[src/rtl/program_counter.sv]
// Program counter and fetch sequencer: fetches over a read/ack handshake, holds INSTR until PC_ADVANCE.
// Latency: one FETCH cycle per instruction plus memory wait states, and one EXEC cycle per instruction.

module program_counter #(
  parameter int               WIDTH        = 16,
  parameter logic [WIDTH-1:0] RESET_VECTOR = {WIDTH{1'b0}},
  parameter int               INC          = 2
) (
  input  logic             CLK,
  input  logic             RESET_N,
  input  logic             PC_OFFSETX,
  input  logic             PC_BASEX,
  input  logic [WIDTH-1:0] PC_ARG,
  input  logic             PC_ADVANCE,
  input  logic             PC_LINKX,
  input  logic             HALT,
  input  logic [WIDTH-1:0] MEM_DATA,
  input  logic             MEM_ACK,
  output logic [WIDTH-1:0] MEM_ADDR,
  output logic             MEM_RD,
  output logic [WIDTH-1:0] INSTR,
  output logic             INSTR_VALID,
  output logic [WIDTH-1:0] PC,
  output logic [WIDTH-1:0] PC_LINK,
  output logic             HALTED
);

  localparam logic [WIDTH-1:0] INC_W = WIDTH'(INC);

  typedef enum logic [1:0] {
    IDLE,
    FETCH,
    EXEC,
    HLT
  } state_t;

  state_t           state;
  state_t           state_next;
  logic [WIDTH-1:0] pc_q;
  logic [WIDTH-1:0] link_q;
  logic [WIDTH-1:0] instr_q;
  logic [WIDTH-1:0] pc_next;
  logic [WIDTH-1:0] pc_seq;

  // BASEX without OFFSETX degenerates to an absolute jump to INC; harmless.
  assign pc_seq  = pc_q + INC_W;
  assign pc_next = (PC_BASEX ? {WIDTH{1'b0}} : pc_q) + (PC_OFFSETX ? PC_ARG : INC_W);

  always_ff @(posedge CLK or negedge RESET_N) begin
    if (!RESET_N) begin
      state <= IDLE;
    end else begin
      state <= state_next;
    end
  end

  always_comb begin
    state_next = state;
    case (state)
      IDLE:    state_next = FETCH;
      FETCH:   if (MEM_ACK) state_next = EXEC;
      EXEC:    if (PC_ADVANCE) state_next = HALT ? HLT : FETCH;
      HLT:     if (!HALT) state_next = FETCH;
      default: state_next = IDLE;
    endcase
  end

  always_ff @(posedge CLK or negedge RESET_N) begin
    if (!RESET_N) begin
      pc_q    <= RESET_VECTOR;
      link_q  <= {WIDTH{1'b0}};
      instr_q <= {WIDTH{1'b0}};
    end else begin
      if (state == FETCH && MEM_ACK) begin
        instr_q <= MEM_DATA;
      end
      if (state == EXEC && PC_ADVANCE) begin
        pc_q <= pc_next;
        if (PC_LINKX) begin
          link_q <= pc_seq;
        end
      end
    end
  end

  // Status outputs decode straight from the state register so reset clears them asynchronously.
  assign MEM_RD      = (state == FETCH);
  assign INSTR_VALID = (state == EXEC);
  assign HALTED      = (state == HLT);
  assign MEM_ADDR    = pc_q;
  assign PC          = pc_q;
  assign PC_LINK     = link_q;
  assign INSTR       = instr_q;

endmodule

[config.mk]
export PLATFORM = asap7
export DESIGN_NAME = program_counter
export DESIGN_NICKNAME = d
export VERILOG_FILES = /design/src/rtl/program_counter.sv
export SDC_FILE = /design/constraint.sdc
export NUM_CORES = 1
export LEC_CHECK = 0
export ABC_AREA = 1
export BUFFER_PORTS_ARGS = -buffer_cell BUFx3_ASAP7_75t_R
export CAP_MARGIN = 20
export CORE_ASPECT_RATIO = 1.4
export CORE_MARGIN = 1
export CORE_UTILIZATION = 45
export CORNER = TC
export DETAILED_ROUTE_END_ITERATION = 12
export MAX_ROUTING_LAYER = M5
export PLACE_DENSITY_LB_ADDON = 0.08
export RECOVER_POWER = 50
export SLEW_MARGIN = 5
export SYNTH_ARGS = -nofsm -noshare
export SYNTH_HDL_FRONTEND = slang
export SYNTH_SLANG_ARGS = --single-unit
[constraint.sdc]
# times in ps, capacitances in fF
create_clock -name CLK -period 540 [get_ports CLK]
set_clock_uncertainty 5 [all_clocks]
set_input_delay 162 -clock CLK [delete_from_list [all_inputs] [get_ports CLK]]
set_output_delay 162 -clock CLK [all_outputs]
set_load 1 [all_outputs]
Yosys cells after proc, flatten, opt, wreduce, memory -nomap -nowiden
Cells that the tools add are included.
{"block": "totals", "inputBits": 40, "ff_bits": 50}
{"block": "op_classes", "eq_ne": 6, "n_reduce_logical": 5, "n_addsub": 2, "n_mux": 7}
{"operator": "16-bit 2-to-1 mux", "n": 2}
{"operator": "16-bit adder", "n": 1}
{"operator": "16-bit by 2-bit adder with 16-bit output (second input constant)", "n": 1}
{"operator": "2-bit 2-to-1 mux", "n": 4}
{"operator": "2-bit case mux with 4 select lines", "n": 1}
{"operator": "2-bit inequality test (second input constant)", "n": 3}
{"operator": "2-bit == test (second input constant)", "n": 2}
{"operator": "3-bit AND reduction", "n": 1}
{"operator": "2-bit by 1-bit == test with 1-bit output (second input constant)", "n": 1}
{"operator": "1-bit logical AND", "n": 2}
{"operator": "2-bit logical NOT", "n": 1}
{"operator": "2-bit AND reduction", "n": 1}

Longest topological paths before layout
Gate-level depths: netlist of the first run.
{"block": "logic_depth", "word_depth": 3, "mapped_depth": 13, "depth_no_buf": 11}

Worst setup path after synthesis of the first run
Ideal clock, no wire load.
{"block": "synth_timing", "kind": "input to register", "from": "input PC_OFFSETX", "to": "register pc_q[12] (netlist: MEM_ADDR[12])", "setup_slack_ps": 79.8, "setup_ps": 27.8, "required_time_ps": 507.2, "path_stages": 13, "arrival_time_ps": 427.5, "path_cell_list": "BUFx6f -> BUFx12f -> AND2x2 -> NAND2x1 -> INVx1 -> FAx1 -> INVx1 -> NAND2x1 -> OAI21x1 -> AND2x2 -> OAI21x1 -> XOR2x2 -> OAI21x1"}
{"block": "synth_between", "elab_chain_cells": 2}
{"item": "from (decl)", "line": "11", "text": "input logic PC_OFFSETX,"}
{"item": "16-bit 2-to-1 mux", "line": "47", "text": "assign pc_next = (PC_BASEX ? {WIDTH{1'b0}} : pc_q) + (PC_OFFSETX ? PC_ARG : INC_W);"}
{"item": "16-bit adder", "line": "47"}
{"item": "to (signal assigned)", "line": "78", "text": "pc_q <= pc_next;"}
{"item": "to (decl)", "line": "39", "text": "logic [WIDTH-1:0] pc_q;"}
No other way between the ends.
A chain may end at the register's enable or synchronous reset.

Final worst setup path of the first run
{"block": "layout_timing", "from": "input PC_OFFSETX", "to": "register pc_q[14] (netlist: MEM_ADDR[14])"}
Same word-level chain as after synthesis.

==> run metrics, run 1 <==
Final TNS setup 0 ps; total CTS buffers 5; IO Count 107; post-CTS setup buffers 0; Worst Setup End Kind flip-flop; Leakage Power 50.8 nW; Via density 5.56; combinational share of power 58.5%; actual transition at the worst max-transition pin 222 ps; WL per Instance 1.51 µm; total track usage 9.85%; Primary FF master, synth DFFASRHQNx1; post-synthesis sequential area ratio 31.9%; # setup viols final 0; standard-cell rows 50; Final nets 674; multi-input logic area 33.6 µm²; number of non-filler instances in the completed layout 734; Achievable Freq 2.45 GHz; die area 183 µm²; kind of critical path input port to flip-flop; antenna cells 0; clk sinks 50; mean post-synth cell area 0.120 µm²; Fin Hold WS 51.6 ps; Clock Latency Late Sink 59 ps; routed wire length 1.11 mm; Crit path required time 574 ps; maximum fanout along the worst path 15; Final Wtd Congestion 0.580; DRT iter0 DRCs 31; synthesized instance count 495; dpl cells 726; Fillers 794; most common cell after layout, fill and taps aside BUFx3; Syn-to-layout area delta 21.9%; Worst slew margin 30.6%; drt pass-1 iters 3; H-tree levels 2; CTS Hold Bufs 0; status complete, no violations; Hold Path Class flip-flop to flip-flop; area share of the largest cell type after synthesis 31.9%; pwr dens 10,200 nW/µm²; maximum vdd drop 3060 µV; critical-path cell list BUFx2 > BUFx3 > NAND2x1 > XNOR2x2 > NAND2x1 > INVx1 > NAND2x1 > INVx1 > NAND2x1 > OAI21x1 > XOR2x2 > OAI21x1; share of layout cells above drive strength 1 28.2%; post-cts sizing count 0; crit path DAT 441 ps; Clock power frac 9.0%; Post-synth ARST share 100%; RSZ-0062 raised after global routing false; CP max-delay cell XNOR2x2; synthesized flop and latch total 50; grt total ovfl 0; YS warnings 1; Internal 0.443 mW; Die H 15.6 µm; Die X 11.7 µm; Crit path largest cell delay 44 ps; most frequent cells in the layout BUFx3, INVx1, NOR2x1; post-synth top area cell DFFASRHQNx1; largest net degree at the start of global routing 51; register area 19.0 µm²; synthesized cell area 59.4 µm²; vias in the first global route 3,988; core box area 130 µm²; Max-Cap Viols 0; final period utilization 75.5%; remaining antenna violation count 0; sequential share of power 32.5%; Starting Density 45.5%; Final HPWL DP 959 µm; via count 4,078; drt drc 0; Switching Fraction 40.1%; CTS root buf BUFx4; CTS tree built; Yosys cell types 28; Crit path top cell by count NAND2x1; final count of hold timing violations 0; Switching Power 0.296 mW; ranking of synthesized cells by area DFFASRHQNx1, NOR2x1, NAND2x1; first-pass GRT wire length 1.83 mm; clock buffer depth 2; Tmin final 408 ps; PortBufs 106; max-slew violations 0; CP startpoint kind input port; Worst-path clk slew 27 ps
-- per-layer routing --
layer	vias to the layer above	wire, µm	global-route usage [%]
M2	2152	414	15.6
M5	0	51	2.70
M4	55	65	1.56
M1	1711	-	-
M7	-	0	-
M6	0	0	-
M3	160	580	16.7
-- stage by stage --
stage          power [mW]  setup slack (ps)  util [%]  cell area [µm²]
2_1_floorplan       0.550              79.8         -             61.5
5_1_grt             0.771               122      55.5             72.4
3_3_place_gp        0.676              74.5      54.8             71.5
6_report            0.738               132      55.5             72.4
4_1_cts             0.746               134      55.5             72.5
3_5_place_dp        0.681              68.6      54.8             71.5
-- final timing paths --
| path | endpoint | slack (ps) | cells after the start | start |
|---|---|---|---|---|
| worst max-delay path | MEM_ADDR[14]$_DFFE_PN0P_ | 132 | 12 | PC_OFFSETX |
| worst min-delay path | PC_LINK[2]$_DFFE_PN0P_ | 52 | 1 | PC_LINK[2]$_DFFE_PN0P_ |
| worst max register to register | PC_LINK[13]$_DFFE_PN0P_ | 197 | 7 | MEM_ADDR[1]$_DFFE_PN0P_ |
| worst min register to register | PC_LINK[2]$_DFFE_PN0P_ | 52 | 1 | PC_LINK[2]$_DFFE_PN0P_ |
| max in group asynchronous | PC_LINK[3]$_DFFE_PN0P_ | 347 | 1 | RESET_N |
| min in group asynchronous | state[0]$_DFFE_PN0P_ | 135 | 1 | RESET_N |
-- flip-flops by register name, indices dropped and copies added (netlist names) --
signal / flops
INSTR: 16
PC_LINK: 16
MEM_ADDR: 16
state: 2
-- power by group through the flow --
stage	logic, mW	clock network, mW	registers, mW
global route	0.455	0.0708	0.245
floorplan	0.315	0	0.236
CTS	0.437	0.0681	0.241
finish	0.432	0.0667	0.240
detailed placement	0.436	0	0.244
global placement	0.433	0	0.243
-- kinds of logic after synthesis --
| family | count (synthesis) | synth area share [%] |
|---|---|---|
| and+or+nand+nor | 177 | 28.1 |
| AOI/OAI and AO/OA | 109 | 19.2 |
| xor gates and xnor gates | 33 | 8.96 |
| other | 1 | 0.0737 |
| DFF | 50 | 31.9 |
| adders and majority gates | 1 | 0.344 |
| buffers and inverters | 124 | 11.4 |
-- final cells by class --
cell class / instances / area share (%)
flip-flops and latches: 50 / 26.2
repair buffers: 111 / 13.3
clock inverters: 1 / 0.121
well taps: 100 / 4.03
clock buffers: 7 / 1.23
tie cells: 50 / 3.02
multi-input cells: 320 / 46.4
inverters: 95 / 5.74
-- Yosys cell counts (all sizes together), types with 3 or more instances --
cell type / n
NAND2: 56
NOR2: 93
XNOR2: 10
XOR2: 23
AO22: 4
INV: 95
OAI21: 26
AND3: 8
DFFASRHQN: 50
BUF: 29
AOI21: 25
OA21: 3
AO21: 49
NAND3: 3
OR3: 3
AND2: 12
-- worst max-delay path, delay by kind of cell --
kind / cells / cell delay, ps
XOR/XNOR: 2 / 72
AND/OR/NAND/NOR: 4 / 88
AO/OA/AOI/OAI: 2 / 22
buffers and inverters: 4 / 91
Note: power is estimated with default switching activity, not from simulation.
==> run 2: changes to the inputs <==
==> constraint.sdc (replaced) <==
# times in ps, capacitances in fF
create_clock -name CLK -period 409 [get_ports CLK]
set_clock_uncertainty 5 [all_clocks]
set_input_delay 122.7 -clock CLK [delete_from_list [all_inputs] [get_ports CLK]]
set_output_delay 122.7 -clock CLK [all_outputs]
set_load 1 [all_outputs]
==> run 2 against run 1 <==
Net effect:
- critical path depth down 9
- design area is 0.95% higher
- cell count rose by 0.95%
- register-to-register slack worse by 130 ps
- sequential power up 32%
==> run metrics, run 2 (same netlist as run 1, synthesis figures left out) <==
Final nets 681 (+1.0%); actual transition at the worst max-transition pin 220 ps (-1.51 ps); Switching Fraction 40.5% (+0.42 points); final period utilization 87.4%; Max-Cap Viols 0 (unchanged); maximum fanout along the worst path 8 (-7); WL per Instance 1.50 µm (-1.2%); crit path DAT 230 ps (-211 ps); die area 183 µm² (unchanged); final count of hold timing violations 0 (unchanged); routed wire length 1.11 mm (-0.27%); kind of critical path flip-flop to output port; sequential share of power 32.5% (about the same); total CTS buffers 5 (unchanged); standard-cell rows 50 (unchanged); share of layout cells above drive strength 1 29.3% (+1.1 points); Starting Density 45.5% (unchanged); Tmin final 358 ps; status complete, no violations; remaining antenna violation count 0 (unchanged); drt pass-1 iters 3 (unchanged); # setup viols final 0 (unchanged); Die X 11.7 µm (unchanged); Fillers 789 (-0.63%); Switching Power 0.394 mW (+33%); post-CTS setup buffers 0 (unchanged); largest net degree at the start of global routing 51 (unchanged); first-pass GRT wire length 1.83 mm (about the same); CP startpoint kind flip-flop; Final HPWL DP 957 µm (-0.26%); vias in the first global route 4,021 (+0.83%); Achievable Freq 2.80 GHz; antenna cells 0 (unchanged); pwr dens 13,300 nW/µm² (+31%); clk sinks 50 (unchanged); most common cell after layout, fill and taps aside BUFx3; grt total ovfl 0 (unchanged); Worst-path clk slew 27 ps (about the same); max-slew violations 0 (unchanged); drt drc 0 (unchanged); clock buffer depth 2 (unchanged); CTS tree built; via count 4,132 (+1.3%); Clock power frac 8.5% (-0.5 points); CTS root buf BUFx4; Syn-to-layout area delta 23.1%; PortBufs 106 (unchanged); core box area 130 µm² (unchanged); RSZ-0062 raised after global routing false; CTS Hold Bufs 0 (unchanged); Crit path required time 281 ps (-292 ps); combinational share of power 59.0% (+0.5 points); Hold Path Class flip-flop to flip-flop; DRT iter0 DRCs 87 (+180%); Die H 15.6 µm (unchanged); maximum vdd drop 4450 µV (+45%); H-tree levels 2 (unchanged); Final Wtd Congestion 0.577 (-0.43%); total track usage 9.82% (-0.027 points); Internal 0.579 mW (+31%); post-cts sizing count 0 (unchanged); total power 0.973 mW (+32%); Leakage Power 51.8 nW (+2.0%); IO Count 107 (unchanged); Via density 5.58 (+0.37%); Clock Latency Late Sink 59 ps (about the same); Worst Setup End Kind output port; Worst slew margin 31.1% (+0.47 points); most frequent cells in the layout BUFx3, INVx1, NOR2x1; Final TNS setup 0 ps (unchanged)
-- run 2: cell types whose count changed in the layout (fill, tap and decap cells not counted) --
| cell | before | now |
|---|---|---|
| AND2x2 | 11 | 10 |
| AND2x4 | 1 | 2 |
| NAND2x1 | 52 | 51 |
| INVx1 | 95 | 94 |
| INVx2 | 0 | 1 |
| NAND2x2 | 4 | 5 |
| BUFx3 | 104 | 107 |
| BUFx2 | 7 | 10 |
| INVx5 | 0 | 1 |
| BUFx6f | 0 | 1 |
| BUFx8 | 1 | 0 |
-- run 2: power groups by stage --
stage	combinational, mW	clock [mW]	sequential (mW)
2_1_floorplan	0.416	0	0.311
3_3_place_gp	0.578	0	0.321
3_5_place_dp	0.583	0	0.322
4_1_cts	0.584	0.0854	0.317
5_1_grt	0.605	0.0897	0.323
6_report	0.574	0.0827	0.316
-- run 2: critical path, stage by stage (launching register included) --
cell and delay, ps:
DFFASRHQNx1 81, INVx1 25, NOR2x1 34, BUFx3 31
-- run 2: per-stage QoR --
stage | cells | hold WS [ps] | setup slack (ps) | util [%] | area (µm²)
floorplan | 544 | 49.8 | 1.15 | - | 61.6
global placement | 733 | 51.6 | 6.07 | 55.4 | 72.3
detailed placement | 733 | 52.4 | 0.0140 | 55.4 | 72.3
CTS | 741 | 51.0 | 50.7 | 56.1 | 73.2
global route | 741 | 52.8 | 41.0 | 56.0 | 73.1
finish | 741 | 50.7 | 51.5 | 56.0 | 73.1
-- run 2: cell type report --
class | instances | area, µm² | share of cell area, %
multi-input combinational | 320 | 33.7 | 46.1
tap | 100 | 2.92 | 3.99
tie | 50 | 2.19 | 2.99
sequential | 50 | 19.0 | 25.9
clock inverter | 2 | 0.190 | 0.259
clock buffer | 6 | 0.714 | 0.978
timing repair buffer | 118 | 10.2 | 14.0
inverter | 95 | 4.17 | 5.71
-- run 2: worst paths after layout --
path	from	to	slack, ps	depth (start not counted)
setup / recovery	state[0]$_DFFE_PN0P_	INSTR_VALID	51	3
hold / removal	PC_LINK[10]$_DFFE_PN0P_	PC_LINK[10]$_DFFE_PN0P_	51	1
setup reg to reg	MEM_ADDR[1]$_DFFE_PN0P_	PC_LINK[13]$_DFFE_PN0P_	67	7
hold reg to reg	PC_LINK[10]$_DFFE_PN0P_	PC_LINK[10]$_DFFE_PN0P_	51	1
max in group asynchronous	RESET_N	MEM_ADDR[4]$_DFFE_PN0P_	258	1
min in group asynchronous	RESET_N	state[1]$_DFFE_PN0P_	94	1
-- run 2: metal layers --
metal	vias to the layer above	track usage [%]	wire length, µm
M1	1727	-	-
M6	0	-	0
M2	2179	15.5	399
M4	53	1.61	70
M5	0	2.70	55
M7	-	-	0
M3	173	16.6	581
==> run 3: changes to the inputs <==
--- a/config.mk
+++ b/config.mk
@@ -13,7 +13,6 @@
 export CORE_UTILIZATION = 45
 export CORNER = TC
 export DETAILED_ROUTE_END_ITERATION = 12
-export MAX_ROUTING_LAYER = M5
 export PLACE_DENSITY_LB_ADDON = 0.08
 export RECOVER_POWER = 50
 export SLEW_MARGIN = 5
==> run 3 against run 2 <==
Net effect:
- first-iteration DRC count decreased by 39%
- critical path type unchanged
- sequential power is essentially flat
- fmax barely moved
- total power about the same
- highest routed layer unchanged
- via count is 0.22% lower
- critical path depth unchanged
- sequential share of layout area about the same
==> run metrics, run 3 (same netlist as run 1, synthesis figures left out) <==
largest net degree at the start of global routing 51 (unchanged); most common cell after layout, fill and taps aside BUFx3; total CTS buffers 5 (unchanged); core box area 130 µm² (unchanged); drt pass-1 iters 2 (-1); post-cts sizing count 0 (unchanged); M3 WL post-DR 580 µm (-0.17%); Syn-to-layout area delta 23.1% (about the same); final period utilization 87.5% (about the same); vias in the first global route 4,044 (+0.57%); post-CTS setup buffers 0 (unchanged); status complete, no violations; Clock Latency Late Sink 59 ps (about the same); R2R cell count 7 (unchanged); max-slew violations 0 (unchanged); clock buffer depth 2 (unchanged); Leakage Power 51.9 nW (about the same); Worst-path clk slew 28 ps (about the same); actual transition at the worst max-transition pin 231 ps (+10.8 ps); CTS root buf BUFx4; crit path DAT 230 ps (about the same); maximum fanout along the worst path 8 (unchanged); kind of critical path flip-flop to output port; Starting Density 45.5% (unchanged); CP startpoint kind flip-flop; Die X 11.7 µm (unchanged); H-tree levels 2 (unchanged); Fillers 833 (+5.6%); IO Count 107 (unchanged); Crit path required time 281 ps (about the same); number of non-filler instances in the completed layout 741 (unchanged); total power 0.974 mW (about the same); R2R Setup Slk 64 ps (-4 ps); die area 183 µm² (unchanged); routed wire length 1.11 mm (unchanged); pwr dens 13,300 nW/µm² (about the same); PortBufs 106 (unchanged); CTS tree built; FF-to-FF Start MEM_ADDR[1]$_DFFE_PN0P_; WL per Instance 1.50 µm (unchanged); FF-to-FF End PC_LINK[13]$_DFFE_PN0P_; Hold Path Class flip-flop to flip-flop; final count of hold timing violations 0 (unchanged); total track usage 7.62% (-2.2 points); Tmin final 358 ps (+0.202 ps); dpl cells 733 (unchanged); CTS Hold Bufs 0 (unchanged); Final Wtd Congestion 0.548 (-5.1%); DRT iter0 DRCs 53 (-39%); Die H 15.6 µm (unchanged); first-pass GRT wire length 1.85 mm (+0.87%); share of layout cells above drive strength 1 29.3% (unchanged); worst hold stages 1 (unchanged); M4 wire length 81 µm (+16%); via count 4,123 (-0.22%); Worst slew margin 27.7% (-3.4 points); Hold EP PC_LINK[10]$_DFFE_PN0P_; antenna cells 0 (unchanged); remaining antenna violation count 0 (unchanged); most frequent cells in the layout BUFx3, INVx1, NOR2x1; maximum vdd drop 4420 µV (-0.69%); min-delay src PC_LINK[10]$_DFFE_PN0P_; Achievable Freq 2.80 GHz (about the same); # setup viols final 0 (unchanged); RSZ-0062 raised after global routing false; Final HPWL DP 956 µm (-0.11%); Fin Hold WS 51.2 ps (+0.467 ps); Worst Setup End Kind output port; Via density 5.56 (-0.22%); M2 Routed Length 394 µm (-1.3%); standard-cell rows 50 (unchanged); clk sinks 50 (unchanged); Max-Cap Viols 0 (unchanged); grt total ovfl 0 (unchanged); drt drc 0 (unchanged); Final nets 681 (unchanged)
-- run 3: worst max path at each step --
stage	start	to	slack, ps	depth (start not counted)
2_1_floorplan	PC_OFFSETX	MEM_ADDR[12]$_DFFE_PN0P_	1	13
3_3_place_gp	PC_BASEX	MEM_ADDR[11]$_DFFE_PN0P_	6	10
3_5_place_dp	PC_BASEX	MEM_ADDR[12]$_DFFE_PN0P_	-1	12
4_1_cts	state[0]$_DFFE_PN0P_	INSTR_VALID	51	3
5_1_grt	state[0]$_DFFE_PN0P_	INSTR_VALID	42	3
6_report	state[0]$_DFFE_PN0P_	INSTR_VALID	51	3
-- run 3: layout make-up --
cell class                 count  area, µm²  share of cell area, %
timing repair buffer         118       10.2                   14.0
multi-input combinational    320       33.7                   46.1
sequential                    50       19.0                   25.9
tap                          100       2.92                   3.99
clock buffer                   6      0.714                  0.978
inverter                      95       4.17                   5.71
clock inverter                 2      0.190                  0.259
tie                           50       2.19                   2.99
-- run 3: power breakdown --
group | internal, mW | switching [mW]
combinational | 0.300 | 0.274
clock | 0.0353 | 0.0484
sequential | 0.244 | 0.0720
-- run 3: through the flow --
stage	setup slack [ps]	instance area, µm²	utilization, %	TNS [ps]
floorplan	1.15	61.6	-	0
global placement	6.07	72.3	55.4	0
detailed placement	-1.39	72.3	55.4	-1.39
CTS	50.7	73.2	56.1	0
global route	41.6	73.1	56.0	0
finish	51.3	73.1	56.0	0
-- run 3: critical path: stages, from the launching register on --
cell	delay [ps]
DFFASRHQNx1	81
INVx1	24
NOR2x1	33
BUFx3	31
-- run 3: routing by layer --
metal / vias up / global-route usage, % / part of all wire [%]
M1: 1726 / - / -
M2: 2164 / 15.6 / 36
M3: 182 / 16.8 / 52
M4: 51 / 1.92 / 7.3
M5: 0 / 2.59 / 4.6
M6: 0 / 0 / 0
M7: - / 0 / 0
